==> src/rtl/johnson_seq_ctrl_if.sv <==
// Host-side control and counter-state bundle for johnson_seq_ctrl.
// The host drives the run request and its parameters; the controller returns the counter state and handshake pulses.
interface johnson_seq_ctrl_if #(
  parameter int unsigned WIDTH      = 4,
  parameter int unsigned PRESCALE_W = 8,
  parameter int unsigned STEP_W     = 8
);
  logic                  start;
  logic                  stop;
  logic                  mode;
  logic                  dir;
  logic [PRESCALE_W-1:0] prescale;
  logic [STEP_W-1:0]     steps;
  logic [WIDTH-1:0]      q;
  logic [WIDTH-1:0]      qbar;
  logic                  busy;
  logic                  done;
  logic                  step_strobe;
  logic                  err;

  modport master (
    output start, stop, mode, dir, prescale, steps,
    input  q, qbar, busy, done, step_strobe, err
  );

  modport slave (
    input  start, stop, mode, dir, prescale, steps,
    output q, qbar, busy, done, step_strobe, err
  );
endinterface

==> src/rtl/johnson_seq_ctrl.sv <==
// Run controller for a ring / Johnson shift-register counter.
// Supports a prescaled step rate, counted or continuous runs, abort, and illegal-state self-correction.
module johnson_seq_ctrl #(
  parameter int unsigned WIDTH      = 4,
  parameter int unsigned PRESCALE_W = 8,
  parameter int unsigned STEP_W     = 8
) (
  input  logic               clk,
  input  logic               rst_n,
  johnson_seq_ctrl_if.slave  bus
);

  localparam logic [0:0]       S_IDLE    = 1'b0;
  localparam logic [0:0]       S_RUN     = 1'b1;
  localparam logic [WIDTH-1:0] RING_SEED = {1'b1, {(WIDTH-1){1'b0}}};

  logic [0:0]            state_q, state_d;
  logic [WIDTH-1:0]      q_q, q_d;
  logic [PRESCALE_W-1:0] pcnt_q, pcnt_d;
  logic [PRESCALE_W-1:0] presc_q, presc_d;
  logic [STEP_W-1:0]     scnt_q, scnt_d;
  logic [STEP_W-1:0]     steps_q, steps_d;
  logic                  mode_q, mode_d;
  logic                  dir_q, dir_d;
  logic                  busy_q, busy_d;
  logic                  done_q, done_d;
  logic                  strobe_q, strobe_d;
  logic                  err_q, err_d;

  function automatic logic [WIDTH-1:0] seed_of(input logic m);
    return m ? '0 : RING_SEED;
  endfunction

  // Johnson feeds back the inverted end bit; ring feeds it back unchanged.
  function automatic logic [WIDTH-1:0] shift_of(input logic m, input logic d,
                                                input logic [WIDTH-1:0] v);
    logic [WIDTH-1:0] r;
    if (!d) r = {(m ? ~v[0] : v[0]), v[WIDTH-1:1]};
    else    r = {v[WIDTH-2:0], (m ? ~v[WIDTH-1] : v[WIDTH-1])};
    return r;
  endfunction

  function automatic logic legal_of(input logic m, input logic [WIDTH-1:0] v);
    int unsigned ones;
    int unsigned flips;
    ones  = 0;
    flips = 0;
    for (int i = 0; i < int'(WIDTH); i++) begin
      ones  = ones + 32'(v[i]);
      flips = flips + 32'(v[i] ^ v[(i + 1) % int'(WIDTH)]);
    end
    return m ? ((flips == 0) || (flips == 2)) : (ones == 1);
  endfunction

  // Next-state and registered-output logic.
  always_comb begin
    logic step_c;
    logic last_c;
    state_d  = state_q;
    q_d      = q_q;
    pcnt_d   = pcnt_q;
    presc_d  = presc_q;
    scnt_d   = scnt_q;
    steps_d  = steps_q;
    mode_d   = mode_q;
    dir_d    = dir_q;
    done_d   = 1'b0;
    strobe_d = 1'b0;
    err_d    = 1'b0;
    step_c   = 1'b0;
    last_c   = 1'b0;
    case (state_q)
      S_IDLE: begin
        if (bus.start && !bus.stop) begin
          mode_d  = bus.mode;
          dir_d   = bus.dir;
          presc_d = bus.prescale;
          steps_d = bus.steps;
          q_d     = seed_of(bus.mode);
          pcnt_d  = '0;
          scnt_d  = '0;
          state_d = S_RUN;
        end
      end
      S_RUN: begin
        step_c = (pcnt_q == presc_q);
        pcnt_d = step_c ? '0 : pcnt_q + PRESCALE_W'(1);
        if (step_c) begin
          strobe_d = 1'b1;
          if (legal_of(mode_q, q_q)) begin
            q_d = shift_of(mode_q, dir_q, q_q);
          end else begin
            q_d   = seed_of(mode_q);
            err_d = 1'b1;
          end
          if (steps_q != '0) begin
            scnt_d = scnt_q + STEP_W'(1);
            last_c = (scnt_d == steps_q);
          end
        end
        // Completion outranks a coincident abort so done still pulses.
        if (last_c) begin
          state_d = S_IDLE;
          done_d  = 1'b1;
        end else if (bus.stop) begin
          state_d = S_IDLE;
          pcnt_d  = '0;
        end
      end
      default: state_d = S_IDLE;
    endcase
    busy_d = (state_d == S_RUN);
  end

  always_ff @(posedge clk or negedge rst_n) begin
    if (!rst_n) begin
      state_q  <= S_IDLE;
      q_q      <= '0;
      pcnt_q   <= '0;
      presc_q  <= '0;
      scnt_q   <= '0;
      steps_q  <= '0;
      mode_q   <= 1'b0;
      dir_q    <= 1'b0;
      busy_q   <= 1'b0;
      done_q   <= 1'b0;
      strobe_q <= 1'b0;
      err_q    <= 1'b0;
    end else begin
      state_q  <= state_d;
      q_q      <= q_d;
      pcnt_q   <= pcnt_d;
      presc_q  <= presc_d;
      scnt_q   <= scnt_d;
      steps_q  <= steps_d;
      mode_q   <= mode_d;
      dir_q    <= dir_d;
      busy_q   <= busy_d;
      done_q   <= done_d;
      strobe_q <= strobe_d;
      err_q    <= err_d;
    end
  end

  assign bus.q           = q_q;
  assign bus.qbar        = ~q_q;
  assign bus.busy        = busy_q;
  assign bus.done        = done_q;
  assign bus.step_strobe = strobe_q;
  assign bus.err         = err_q;

endmodule

==> src/flat_wrapper.sv <==
// flat-port wrapper written by rule: the top's interface ports become plain ports
module johnson_seq_ctrl_flat 
#(
  parameter int unsigned WIDTH      = 4,
  parameter int unsigned PRESCALE_W = 8,
  parameter int unsigned STEP_W     = 8
)
  (clk, rst_n, bus_start, bus_stop, bus_mode, bus_dir, bus_prescale, bus_steps, bus_q, bus_qbar, bus_busy, bus_done, bus_step_strobe, bus_err);
  johnson_seq_ctrl_if #(.WIDTH(WIDTH), .PRESCALE_W(PRESCALE_W), .STEP_W(STEP_W)) bus_i ();
  input  logic clk;
  input  logic rst_n;
  input wire logic [$bits(bus_i.start)-1:0] bus_start;
  input wire logic [$bits(bus_i.stop)-1:0] bus_stop;
  input wire logic [$bits(bus_i.mode)-1:0] bus_mode;
  input wire logic [$bits(bus_i.dir)-1:0] bus_dir;
  input wire logic [$bits(bus_i.prescale)-1:0] bus_prescale;
  input wire logic [$bits(bus_i.steps)-1:0] bus_steps;
  output wire logic [$bits(bus_i.q)-1:0] bus_q;
  output wire logic [$bits(bus_i.qbar)-1:0] bus_qbar;
  output wire logic [$bits(bus_i.busy)-1:0] bus_busy;
  output wire logic [$bits(bus_i.done)-1:0] bus_done;
  output wire logic [$bits(bus_i.step_strobe)-1:0] bus_step_strobe;
  output wire logic [$bits(bus_i.err)-1:0] bus_err;
  assign bus_i.start = bus_start;
  assign bus_i.stop = bus_stop;
  assign bus_i.mode = bus_mode;
  assign bus_i.dir = bus_dir;
  assign bus_i.prescale = bus_prescale;
  assign bus_i.steps = bus_steps;
  assign bus_q = bus_i.q;
  assign bus_qbar = bus_i.qbar;
  assign bus_busy = bus_i.busy;
  assign bus_done = bus_i.done;
  assign bus_step_strobe = bus_i.step_strobe;
  assign bus_err = bus_i.err;
  johnson_seq_ctrl #(.WIDTH(WIDTH), .PRESCALE_W(PRESCALE_W), .STEP_W(STEP_W)) u_core (.clk(clk), .rst_n(rst_n), .bus(bus_i));
endmodule
==> config.mk <==
export PLATFORM = ihp-sg13g2
export DESIGN_NAME = johnson_seq_ctrl_flat
export DESIGN_NICKNAME = d
export VERILOG_FILES = /design/src/rtl/johnson_seq_ctrl_if.sv /design/src/rtl/johnson_seq_ctrl.sv /design/src/flat_wrapper.sv
export SDC_FILE = /design/constraint.sdc
export NUM_CORES = 1
export LEC_CHECK = 0
export BUFFER_PORTS_ARGS = -buffer_cell sg13g2_buf_4
export CAP_MARGIN = 20
export CORE_MARGIN = 22
export CORE_UTILIZATION = 62
export DETAILED_ROUTE_END_ITERATION = 8
export GPL_TIMING_DRIVEN = 0
export PLACE_DENSITY = 0.87
export SLEW_MARGIN = 10
export SYNTH_ARGS = -nofsm -noshare
export SYNTH_HDL_FRONTEND = slang
export SYNTH_SLANG_ARGS = --single-unit
==> constraint.sdc <==
create_clock -name clk -period 3.2 [get_ports clk]
set_input_delay 0.32 -clock clk [delete_from_list [all_inputs] [get_ports clk]]
set_output_delay 0.32 -clock clk [all_outputs]
set_load 0.02 [all_outputs]
==> ihp-sg13g2_excerpts/config.mk <==
# Excerpt of ihp-sg13g2/config.mk
# The design's config.mk overrides what is set with ?=.
export DONT_USE_CELLS += \
sg13g2_lgcp_1 \
sg13g2_sighold \
sg13g2_slgcp_1 \
sg13g2_dfrbp_2
export CORE_MARGIN ?= 17.5
export PLACE_DENSITY ?= 0.65
export MIN_ROUTING_LAYER    ?= Metal2
export MAX_ROUTING_LAYER    ?= Metal5
==> ihp-sg13g2_excerpts/tech.lef <==
# Excerpt of ihp-sg13g2/lef/sg13g2_tech.lef
LAYER Metal1
  TYPE ROUTING ;
  DIRECTION HORIZONTAL ;
  PITCH 0.42 ;
  WIDTH 0.16 ;
END Metal1
LAYER Metal2
  TYPE ROUTING ;
  DIRECTION VERTICAL ;
  PITCH 0.48 ;
  WIDTH 0.20 ;
END Metal2
LAYER Metal3
  TYPE ROUTING ;
  DIRECTION HORIZONTAL ;
  PITCH 0.42 ;
  WIDTH 0.20 ;
END Metal3
LAYER Metal4
  TYPE ROUTING ;
  DIRECTION VERTICAL ;
  PITCH 0.48 ;
  WIDTH 0.20 ;
END Metal4
LAYER Metal5
  TYPE ROUTING ;
  DIRECTION HORIZONTAL ;
  PITCH 0.42 ;
  WIDTH 0.20 ;
END Metal5
# Excerpt of ihp-sg13g2/lef/sg13g2_stdcell.lef
SITE CoreSite
  CLASS CORE ;
  SIZE 0.48 BY 3.78 ;
END CoreSite
==> ihp-sg13g2_excerpts/setRC.tcl <==
# Excerpt of ihp-sg13g2/setRC.tcl
# kohm/um and pF/um, for estimates until the routed wires are extracted.
set_layer_rc -layer Metal2 -resistance 2.53519E-03 -capacitance 1.69121E-04
set_layer_rc -layer Metal3 -resistance 1.54329E-03 -capacitance 1.82832E-04
set_layer_rc -layer Metal4 -resistance 6.31424E-04 -capacitance 1.66454E-04
set_layer_rc -layer Metal5 -resistance 6.84051E-04 -capacitance 8.57431E-05
set_wire_rc -signal -resistance 2.07259E-03 -capacitance 1.73072E-04
set_wire_rc -clock -resistance 2.48603E-03 -capacitance 1.44812E-04
==> ihp-sg13g2_excerpts/cells.lib <==
/* Excerpt of the cell library that the flow read, with its values unchanged. Cells: for some kinds
   of gate, the type with the most total area after synthesis (run 1). Some cells of the worst setup
   path after layout (run 1) are included. Some of that path's arcs have their delay table, in full.
   Further tables are examples, with their first few index points only. Other cells, attributes and
   tables are omitted. */
/* ihp-sg13g2/lib/sg13g2_stdcell_typ_1p20V_25C.lib */
library (sg13g2_stdcell_typ_1p20V_25C) {
  delay_model : table_lookup;
  capacitive_load_unit (1,pf);
  leakage_power_unit : "1pW";
  time_unit : "1ns";
  voltage_unit : "1V";
  input_threshold_pct_fall : 50;
  input_threshold_pct_rise : 50;
  nom_temperature : 25;
  nom_voltage : 1.2;
  output_threshold_pct_fall : 50;
  output_threshold_pct_rise : 50;
  slew_lower_threshold_pct_fall : 20;
  slew_lower_threshold_pct_rise : 20;
  slew_upper_threshold_pct_fall : 80;
  slew_upper_threshold_pct_rise : 80;
  operating_conditions (sg13g2_stdcell_typ_1p20V_25C) {
    process : 1;
    temperature : 25;
    voltage : 1.2;
  }
  lu_table_template (TIMING_DELAY_7x7ds1) {
    variable_1 : input_net_transition;
    variable_2 : total_output_net_capacitance;
  }
  power_lut_template (passive_POWER_7x1ds1) {
    variable_1 : input_transition_time;
  }
  cell (sg13g2_buf_8) {
    area : 23.5872;
    pin (X) {
      direction : "output";
      function : "A";
      max_capacitance : 2.4;
      timing () {
        related_pin : "A";
        timing_sense : positive_unate;
        timing_type : combinational;
        cell_rise (TIMING_DELAY_7x7ds1) {
          index_1 ("0.0186, 0.0966, 0.174, 0.3294, 0.6408, 1.263, 2.5074");
          index_2 ("0.001, 0.1872, 0.312, 0.5184, 0.864, 1.44, 2.4");
          values ( \
            "0.0558704, 0.128711, 0.172578, 0.244419, 0.365035, 0.565099, 0.898737", \
            "0.0936785, 0.167695, 0.211413, 0.283443, 0.403843, 0.604508, 0.938082", \
            "0.118276, 0.194256, 0.23788, 0.309986, 0.430223, 0.630608, 0.964049", \
            "0.153844, 0.234287, 0.277558, 0.348997, 0.468887, 0.668695, 1.00243", \
            "0.202884, 0.292883, 0.335451, 0.406911, 0.526009, 0.725633, 1.05896", \
            "0.269509, 0.377137, 0.419155, 0.489546, 0.608051, 0.806617, 1.13888", \
            "0.359444, 0.487487, 0.536873, 0.606497, 0.725066, 0.923544, 1.25452" \
          );
        }
      }
    }
    pin (A) {
      direction : "input";
      capacitance : 0.00856578;
    }
  }
  cell (sg13g2_dfrbpq_1) {
    area : 48.9888;
    cell_leakage_power : 510.516;
    pin (Q) {
      direction : "output";
      function : "IQ";
      max_capacitance : 0.3;
      timing () {
        related_pin : "CLK";
        timing_sense : non_unate;
        timing_type : rising_edge;
        cell_rise (TIMING_DELAY_7x7ds1) {
          index_1 ("0.0186, 0.0966, 0.174, 0.3294, 0.6408, 1.263, 2.5074");
          index_2 ("0.001, 0.0234, 0.039, 0.0648, 0.108, 0.18, 0.3");
          values ( \
            "0.156312, 0.221556, 0.264872, 0.336742, 0.456284, 0.655461, 0.98727", \
            "0.193883, 0.259702, 0.303134, 0.374646, 0.494267, 0.693571, 1.02603", \
            "0.219552, 0.28525, 0.328671, 0.400172, 0.519756, 0.718981, 1.05283", \
            "0.258003, 0.323679, 0.367198, 0.438686, 0.558207, 0.75734, 1.0894", \
            "0.313349, 0.378983, 0.422406, 0.494019, 0.613563, 0.812697, 1.14462", \
            "0.389671, 0.455303, 0.498808, 0.570266, 0.689911, 0.889149, 1.22102", \
            "0.492522, 0.55849, 0.601935, 0.673454, 0.793027, 0.992345, 1.32417" \
          );
        }
      }
    }
    pin (CLK) {
      direction : "input";
      capacitance : 0.00276968;
      internal_power () {
        rise_power (passive_POWER_7x1ds1) {
          index_1 ("0.0186, 0.0966, 0.174");
          values ( \
            "0.0110468, 0.0106605, 0.0106869" \
          );
        }
      }
    }
    pin (D) {
      direction : "input";
      capacitance : 0.00141962;
    }
    pin (RESET_B) {
      direction : "input";
      capacitance : 0.00508666;
    }
    ff (IQ,IQN) {
      clear : "RESET_B'";
      clocked_on : "CLK";
      next_state : "D";
    }
  }
  cell (sg13g2_mux2_1) {
    area : 18.144;
    cell_leakage_power : 246.339;
    pin (X) {
      direction : "output";
      function : "(!S*A0)+(S*A1)";
      max_capacitance : 0.3;
    }
    pin (A0) {
      direction : "input";
      capacitance : 0.00278055;
    }
    pin (A1) {
      direction : "input";
      capacitance : 0.00288461;
    }
    pin (S) {
      direction : "input";
      capacitance : 0.00505031;
    }
  }
  cell (sg13g2_nand3_1) {
    area : 9.072;
    cell_leakage_power : 87.1848;
    pin (Y) {
      direction : "output";
      function : "!(A*B*C)";
      max_capacitance : 0.3;
      timing () {
        related_pin : "C";
        timing_sense : negative_unate;
        timing_type : combinational;
        cell_fall (TIMING_DELAY_7x7ds1) {
          index_1 ("0.0186, 0.0966, 0.174, 0.3294, 0.6408, 1.263, 2.5074");
          index_2 ("0.001, 0.0234, 0.039, 0.0648, 0.108, 0.18, 0.3");
          values ( \
            "0.0571511, 0.192513, 0.285443, 0.439264, 0.696317, 1.12471, 1.839", \
            "0.0828929, 0.223763, 0.317191, 0.471129, 0.728545, 1.15743, 1.87152", \
            "0.099889, 0.250183, 0.344842, 0.499122, 0.756678, 1.18554, 1.8998", \
            "0.123249, 0.295429, 0.395541, 0.55316, 0.811579, 1.24064, 1.95658", \
            "0.153729, 0.37037, 0.482429, 0.65214, 0.919915, 1.35218, 2.06685", \
            "0.191117, 0.4857, 0.621321, 0.817591, 1.11162, 1.56554, 2.29138", \
            "0.248953, 0.650458, 0.832689, 1.07665, 1.42319, 1.93123, 2.70611" \
          );
        }
      }
    }
    pin (A) {
      direction : "input";
      capacitance : 0.00287977;
    }
    pin (B) {
      direction : "input";
      capacitance : 0.00300949;
    }
    pin (C) {
      direction : "input";
      capacitance : 0.00297917;
    }
  }
  cell (sg13g2_o21ai_1) {
    area : 9.072;
    cell_leakage_power : 126.64;
    pin (Y) {
      direction : "output";
      function : "!((A1+A2)*B1)";
      max_capacitance : 0.3;
    }
    pin (A1) {
      direction : "input";
      capacitance : 0.00337155;
    }
    pin (A2) {
      direction : "input";
      capacitance : 0.0033406;
    }
    pin (B1) {
      direction : "input";
      capacitance : 0.00320963;
    }
  }
  cell (sg13g2_xnor2_1) {
    area : 14.5152;
    cell_leakage_power : 194.767;
    pin (Y) {
      direction : "output";
      function : "!(A^B)";
      max_capacitance : 0.3;
    }
    pin (A) {
      direction : "input";
      capacitance : 0.00562179;
    }
    pin (B) {
      direction : "input";
      capacitance : 0.00508831;
    }
  }
}
# The excerpt's cells in the synthesized netlist (run 1)
# synth_cells_by_type
lib_cell	count	total_area_um2
dfrbpq_1	42	2057.5
mux2_1	18	326.6
o21ai_1	26	235.9
xnor2_1	12	174.2
nand3_1	19	172.4
buf_8	1	23.6
types not in the excerpt (26)	130	1231.8
all cells	248	4221.9

# Slew, load and delay along the final worst setup path (run 1)
# Extracted parasitics: loads include the wires, and delays are computed at the effective capacitance, not at the whole load.
# layout_path_start
kind	register to register
launch_clk_at_ns	0.2245
# layout_arcs
lib_cell	pins	edges	wire_delay_in_ns	input_slew_ns	output_load_pF	cell_delay_ns	out_arrival_ns
dfrbpq_1	CLK -> Q	rise -> rise	0.0000	0.0431	0.0145	0.2074	0.4319
buf_8	A -> X	rise -> rise	0.0003	0.0674	0.0116	0.0837	0.5160
buf_1	A -> X	rise -> rise	0.0001	0.0217	0.0343	0.1468	0.6628
and4_1	B -> X	rise -> rise	0.0001	0.1450	0.0178	0.2351	0.8981
nand3_1	C -> Y	rise -> fall	0.0002	0.0961	0.0123	0.1537	1.0520
nor4_1	C -> Y	fall -> rise	0.0002	0.1316	0.0070	0.2020	1.2542
xor2_1	B -> X	rise -> rise	0.0001	0.1849	0.0057	0.1570	1.4112
a22oi_1	B1 -> Y	rise -> fall	0.0000	0.0790	0.0039	0.0723	1.4836
inv_1	A -> Y	fall -> rise	0.0000	0.0760	0.0026	0.0407	1.5243
# layout_capture
t_arrival_ns	1.5243
t_required_ns	3.3167
setup_slack_ns	1.7924

==> reports/qor.yml, run 1 <==
run_status:
  status: "finished clean"
placement:
  routabilityCongestion: 0.487
  dpl_worst_slack_ns: 1.79
  port-buffer-count: 33
  place_area_um2: 4810
  dp_hpwl_um: 6130
synth:
  synth.net_count: 270
  syn_inst: 248
  synth-seq-cells: 42
  yosysUniqueCellTypes: 32
  avgSynthCellArea_um2: 17.0
  netlist_area_um2: 4220
  ys_warn_count: 1
  ys.flop_type: "dfrbpq_1"
  seq_area_frac_synth_pct: 48.7
layout:
  diodes: 0
  num-nets-final: 329
  drive_gt1_share_pct: 16.7
  syn2layout_area_growth_pct: 17.8
  final_cell_area_um2: 4970
floorplan:
  die_area_um2: 16000
  taps: 0
  std_cell_rows: 21
  io_pins: 34
  die_w_um: 127
  core_region_area_um2: 6520
  die_y_um: 127
  start_util_pct: 64.8
critical_path:
  path_cells: "buf_8, buf_1, and4_1, nand3_1, nor4_1, xor2_1, a22oi_1, inv_1"
  crit_slowest_cell: "and4_1"
  cp.arrival_ns: 1.52
  cp_slowest_stage_delay_ns: 0.24
  cp-start-kind: "register"
  path_class: "register to register"
  crit_path_end_kind: "register"
  crit_buf_inv: 3
  crit_path_max_fanout: 8
  cp_top_family: "simple AND/OR/NAND/NOR gates"
  crit_required_ns: 3.32
power:
  powerDensity_nw_per_um2: 243
  power_leakage_nw: 133
  vdd_drop_max_mv: 3.02
sta:
  fin_tns_setup_ns: 0
  fin_crit_sh_pct: 44.0
  max_freq_mhz: 710
  rsz0062_at_grt: "no"
  drv_slew: 0
  drv_fanout: 0
  finalHoldViolCount: 0
  tightest_slew_ns: 0.252
  clock_skew_ns: 0.00710
  fin_ws_ns: 1.79
  min_period_ns: 1.41
  slew_headroom_pct: 90.0
  finalSetupViolations: 0
clock_tree:
  clk_pin_slew_ns: 0.05
  postCtsResizedCells: 0
  hold_buffers: 0
  htreeDepth: 3
  worstSkewPairLatency_ns: 0.23
  clock_path_buffers: 2
  cts-root-buf: "buf_4"
  cts_tree: "built"
  cts_buffers: 9
  cts.sinks: 42
  cts_setup_buffers: 0
grt:
  antenna_found_initial: 0
  grt_max_degree: 9
  grt_first_pass_wirelength_um: 12300
  grt.total_usage_pct: 6.97
  grt_pass1_vias: 1947
  gr-total-overflow: 0
run:
  drv_cap: 0
min_path:
  hp-class: "primary input to register"
drt:
  ant_nets: 0
  vias: 2032
  drt_wl_total_um: 7920
  first_iter_violations: 111
  drc: 0
  first_pass_iters: 4
  vias_per_cell: 6.53
  wl_metal4_um: 375
  wl_metal3_um: 3120
  avgRoutedWirePerCell_um: 25.5
  wl_metal2_um: 4430
==> per-layer routing <==
metal,up-vias,share of wire [%],global-route usage [%]
Metal5,-,0,0
Metal4,0,4.7,0.178
Metal3,75,39,9.57
Metal2,922,56,19.4
Metal1,1035,-,-
==> where the power goes <==
part,switching [mW],internal [mW]
sequential,0.0347,0.767
clock,0.122,0.109
combinational,0.0852,0.0919
==> Yosys cell counts (5+ instances only) <==
cell       n  area share, %
and2_1     5            1.1
nand2_1   19            3.3
a22oi_1    6            1.5
dfrbpq_1  42             49
xor2_1     6            2.1
nand3_1   19            4.1
inv_1     16            2.1
xnor2_1   12            4.1
nor3_1     9            1.9
and4_1     5            1.7
o21ai_1   26            5.6
nor2_1    13            2.2
mux2_1    18            7.7
a21oi_1   11            2.4
==> layout make-up <==
cell class                      count  area [µm²]
Buffer                              8        79.8
Clock buffer                        9         131
Clock inverter                      6        32.7
Fill cell                         263        1540
Inverter                           17        98.0
Multi-Input combinational cell    181        1990
Sequential cell                    42        2060
Timing Repair Buffer               48         588
==> placed cells by master, fill, tap and decap left out, drive strengths merged <==
cell type and count:
or3 1, a21o 4, mux2 18, a22oi 6, dfrbpq 42, buf 65, and3 2, nand3b 2
nor4 4, and2 6, xor2 6, nand2b 4, nand3 19, mux4 1, a21oi 11, o21ai 26
nand4 4, a221oi 3, and4 5, nand2 20, xnor2 12, nor2 15, nor3 9, inv 23
nor2b 3
==> worst paths after layout <==
check	startpoint	cells past startpoint	slack [ns]	end
min reg2reg	u_core.bus.q[2]$_DFFE_PN0P_	2	0.29	u_core.bus.q[2]$_DFFE_PN0P_
min	bus_steps[5]	3	0.26	u_core.steps_q[5]$_DFFE_PN0P_
max	u_core.scnt_q[0]$_DFFE_PN0P_	8	1.79	u_core.scnt_q[7]$_DFFE_PN0P_
max reg2reg	u_core.scnt_q[0]$_DFFE_PN0P_	8	1.79	u_core.scnt_q[7]$_DFFE_PN0P_
max in group asynchronous	rst_n	3	2.34	u_core.mode_q$_DFFE_PN0P_
min in group asynchronous	rst_n	2	0.44	u_core.steps_q[0]$_DFFE_PN0P_
==> cell families (layout without fill, tap and decap cells) <==
| logic type | after synthesis | in the layout | synth area share (%) |
|---|---|---|---|
| compound gates | 50 | 50 | 11.7 |
| xor+xnor | 18 | 18 | 6.19 |
| buf+inv | 25 | 88 | 4.21 |
| flops | 42 | 42 | 48.7 |
| mux | 19 | 19 | 8.64 |
| simple gates | 94 | 94 | 20.5 |
==> stage by stage <==
| stage | hold slack, ns | power (mW) | cells | utilization, % |
|---|---|---|---|---|
| finish | 0.257 | 1.21 | 311 | 76.3 |
| global route | 0.238 | 1.25 | 311 | 76.3 |
| CTS | 0.246 | 1.21 | 311 | 76.3 |
| detailed placement | 0.280 | 0.985 | 296 | 73.8 |
| global placement | 0.317 | 0.970 | 281 | 72.2 |
| floorplan | 0.294 | 0.917 | 248 | - |
==> registers in the layout (all words and copies together) (netlist names) <==
register,flops
u_core.mode_q,1
u_core.scnt_q,8
u_core.bus.done,1
u_core.bus.step_strobe,1
u_core.steps_q,8
u_core.pcnt_q,8
u_core.dir_q,1
u_core.presc_q,8
u_core.bus.q,4
u_core.bus.err,1
u_core.state_q,1
==> worst reg2reg max path: stages, from the launching register on <==
cell	delay, ns
dfrbpq_1	0.21
buf_8	0.08
buf_1	0.15
and4_1	0.24
nand3_1	0.15
nor4_1	0.20
xor2_1	0.16
a22oi_1	0.07
inv_1	0.04
No activity file was read; power rests on OpenSTA's default activity.
==> run 2, diff against run 1 <==
Settings changed: CORE_UTILIZATION 62 to 57, PLACE_DENSITY 0.87 to 0.81.
Clock period 3.2 ns to 1.3 ns, I/O delays scaled along.
==> reports/qor.yml, run 2 (synthesis gave the netlist of run 1 again) <==
run_status:
  status: "finished clean"
layout:
  diodes: 0
  fillers: 343
  drive_gt1_share_pct: 19.8
  syn2layout_area_growth_pct: 21.1
  num-nets-final: 341
  mostFrequentLayoutCell: "buf_4"
  final_cell_mix: "buf_4, dfrbpq_1, o21ai_1, buf_1, inv_1"
  fin_cells: 323
power:
  switching_power_uw: 598
  p_seq_share_pct: 66.1
  combinationalPowerShare_pct: 15.2
  power_leakage_nw: 158
  vdd_drop_max_mv: 6.23
  p_sw_share_pct: 20.0
  p_clk_share_pct: 18.7
  p_int_mw: 2.40
  powerDensity_nw_per_um2: 585
sta:
  fin_crit_sh_pct: 98.5
  finalSetupViolations: 0
  tightest_slew_ns: 0.255
  fin_ws_ns: 0.0197
  min_period_ns: 1.28
  drv_fanout: 0
  slew_headroom_pct: 89.8
  hold-worst-slack_ns: 0.0572
  clock_skew_ns: 0.00887
  fin_tns_setup_ns: 0
  max_freq_mhz: 781
  finalHoldViolCount: 0
  drv_slew: 0
critical_path:
  crit_path_end_kind: "register"
  crit_path_max_fanout: 8
  endpoint: "u_core.state_q$_DFF_PN0_"
  reg2reg_depth: 8
  reg2reg_to: "u_core.state_q$_DFF_PN0_"
  r2r_start: "u_core.scnt_q[0]$_DFFE_PN0P_"
  cp.arrival_ns: 1.40
  path_class: "register to register"
  cp-start-kind: "register"
  crit_path_start: "u_core.scnt_q[0]$_DFFE_PN0P_"
  r2r_setup_slack_ns: 0.02
  crit_required_ns: 1.42
drt:
  vias: 2028
  avgRoutedWirePerCell_um: 25.1
  first_iter_violations: 95
  vias_per_cell: 6.28
  drc: 0
  drt_wl_total_um: 8120
  wl_metal3_um: 3200
  ant_nets: 0
  first_pass_iters: 4
  wl_metal2_um: 4490
  wl_metal4_um: 430
floorplan:
  start_util_pct: 59.1
  taps: 0
  die_y_um: 130
  core_region_area_um2: 7150
  io_pins: 34
  die_area_um2: 16900
  std_cell_rows: 22
  die_w_um: 130
grt:
  antenna_found_initial: 0
  gr-total-overflow: 0
  grt_max_degree: 9
  grt.total_usage_pct: 6.53
  grt_pass1_vias: 1960
  grt_first_pass_wirelength_um: 12500
clock_tree:
  htreeDepth: 3
  cts-root-buf: "buf_4"
  cts.sinks: 42
  worstSkewPairLatency_ns: 0.23
  cts_buffers: 9
  clk_pin_slew_ns: 0.05
  cts_tree: "built"
  hold_buffers: 0
  clock_path_buffers: 2
placement:
  dp_cells: 296
  dp_hpwl_um: 6120
  routabilityCongestion: 0.496
  port-buffer-count: 33
  dpl_worst_slack_ns: -0.0371
min_path:
  min_from: "bus_mode"
  hp-class: "primary input to register"
run:
  drv_cap: 0
-- run 2: cell count changes in the layout (fill, tap and decap cells not counted) --
cell | previous run | this run
and4_1 | 5 | 4
and4_2 | 0 | 1
buf_1 | 19 | 26
buf_2 | 3 | 7
buf_4 | 42 | 43
dfrbpq_1 | 42 | 40
dfrbpq_2 | 0 | 2
inv_1 | 22 | 21
inv_2 | 0 | 1
nor4_1 | 4 | 1
nor4_2 | 0 | 3
-- run 2: power by group through the flow --
stage | Combinational, mW | Sequential [mW] | Clock, mW
after floorplan | 0.283 | 1.97 | 0
after global placement | 0.396 | 1.99 | 0
after detailed placement | 0.430 | 2.00 | 0
after CTS | 0.433 | 1.97 | 0.568
after global routing | 0.499 | 1.99 | 0.617
final | 0.454 | 1.98 | 0.559
-- run 2: what timing repair did --
| action | 4_1_cts | 5_1_grt |
|---|---|---|
| setup buffers | 2 | 10 |
| pin swaps | 2 | 7 |
| endpoints found under the setup margin | 4 | 33 |
| gates resized for setup | 2 | 9 |
| gates cloned | 0 | 0 |
-- run 2: final cells by class --
| cell class | count | area, µm² | share of cell area (%) |
|---|---|---|---|
| clock buffer | 9 | 131 | 2.55 |
| multi-input combinational | 181 | 2020 | 39.5 |
| timing repair buffer | 60 | 689 | 13.5 |
| clock inverter | 6 | 32.7 | 0.639 |
| sequential | 42 | 2060 | 40.3 |
| buffer | 8 | 79.8 | 1.56 |
| inverter | 17 | 99.8 | 1.95 |
-- run 2: worst min-delay path by stage --
stage	endpoint	slack (ns)	cells past startpoint
after detailed placement	u_core.bus.q[3]$_DFFE_PN0P_	0.30	2
final	u_core.bus.q[3]$_DFFE_PN0P_	0.06	2
after global routing	u_core.dir_q$_DFFE_PN0P_	0.05	3
after CTS	u_core.bus.q[3]$_DFFE_PN0P_	0.05	2
after floorplan	u_core.bus.q[3]$_DFFE_PN0P_	0.21	1
after global placement	u_core.dir_q$_DFFE_PN0P_	0.29	3
-- run 2: routing by layer --
layer / GRT usage (%) / part of all wire [%]
Metal2: 17.8 / 55
Metal3: 9.41 / 39
Metal4: 0 / 5.3
Metal5: 0 / 0.025
-- run 2: critical path, stage by stage, from the launching register on --
cell and delay, ns:
dfrbpq_1 0.19, buf_8 0.08, buf_4 0.10, and4_2 0.19, and2_2 0.14, mux4_1 0.14
a22oi_1 0.11, nand3b_1 0.12, and2_1 0.09
-- run 2: stage by stage --
step | area (µm²) | power (mW) | util [%]
after CTS | 5000 | 2.98 | 70.0
after detailed placement | 4810 | 2.43 | 67.3
final | 5110 | 2.99 | 71.6
after global routing | 5110 | 3.11 | 71.6
after global placement | 4700 | 2.39 | 65.8
after floorplan | 4220 | 2.26 | -
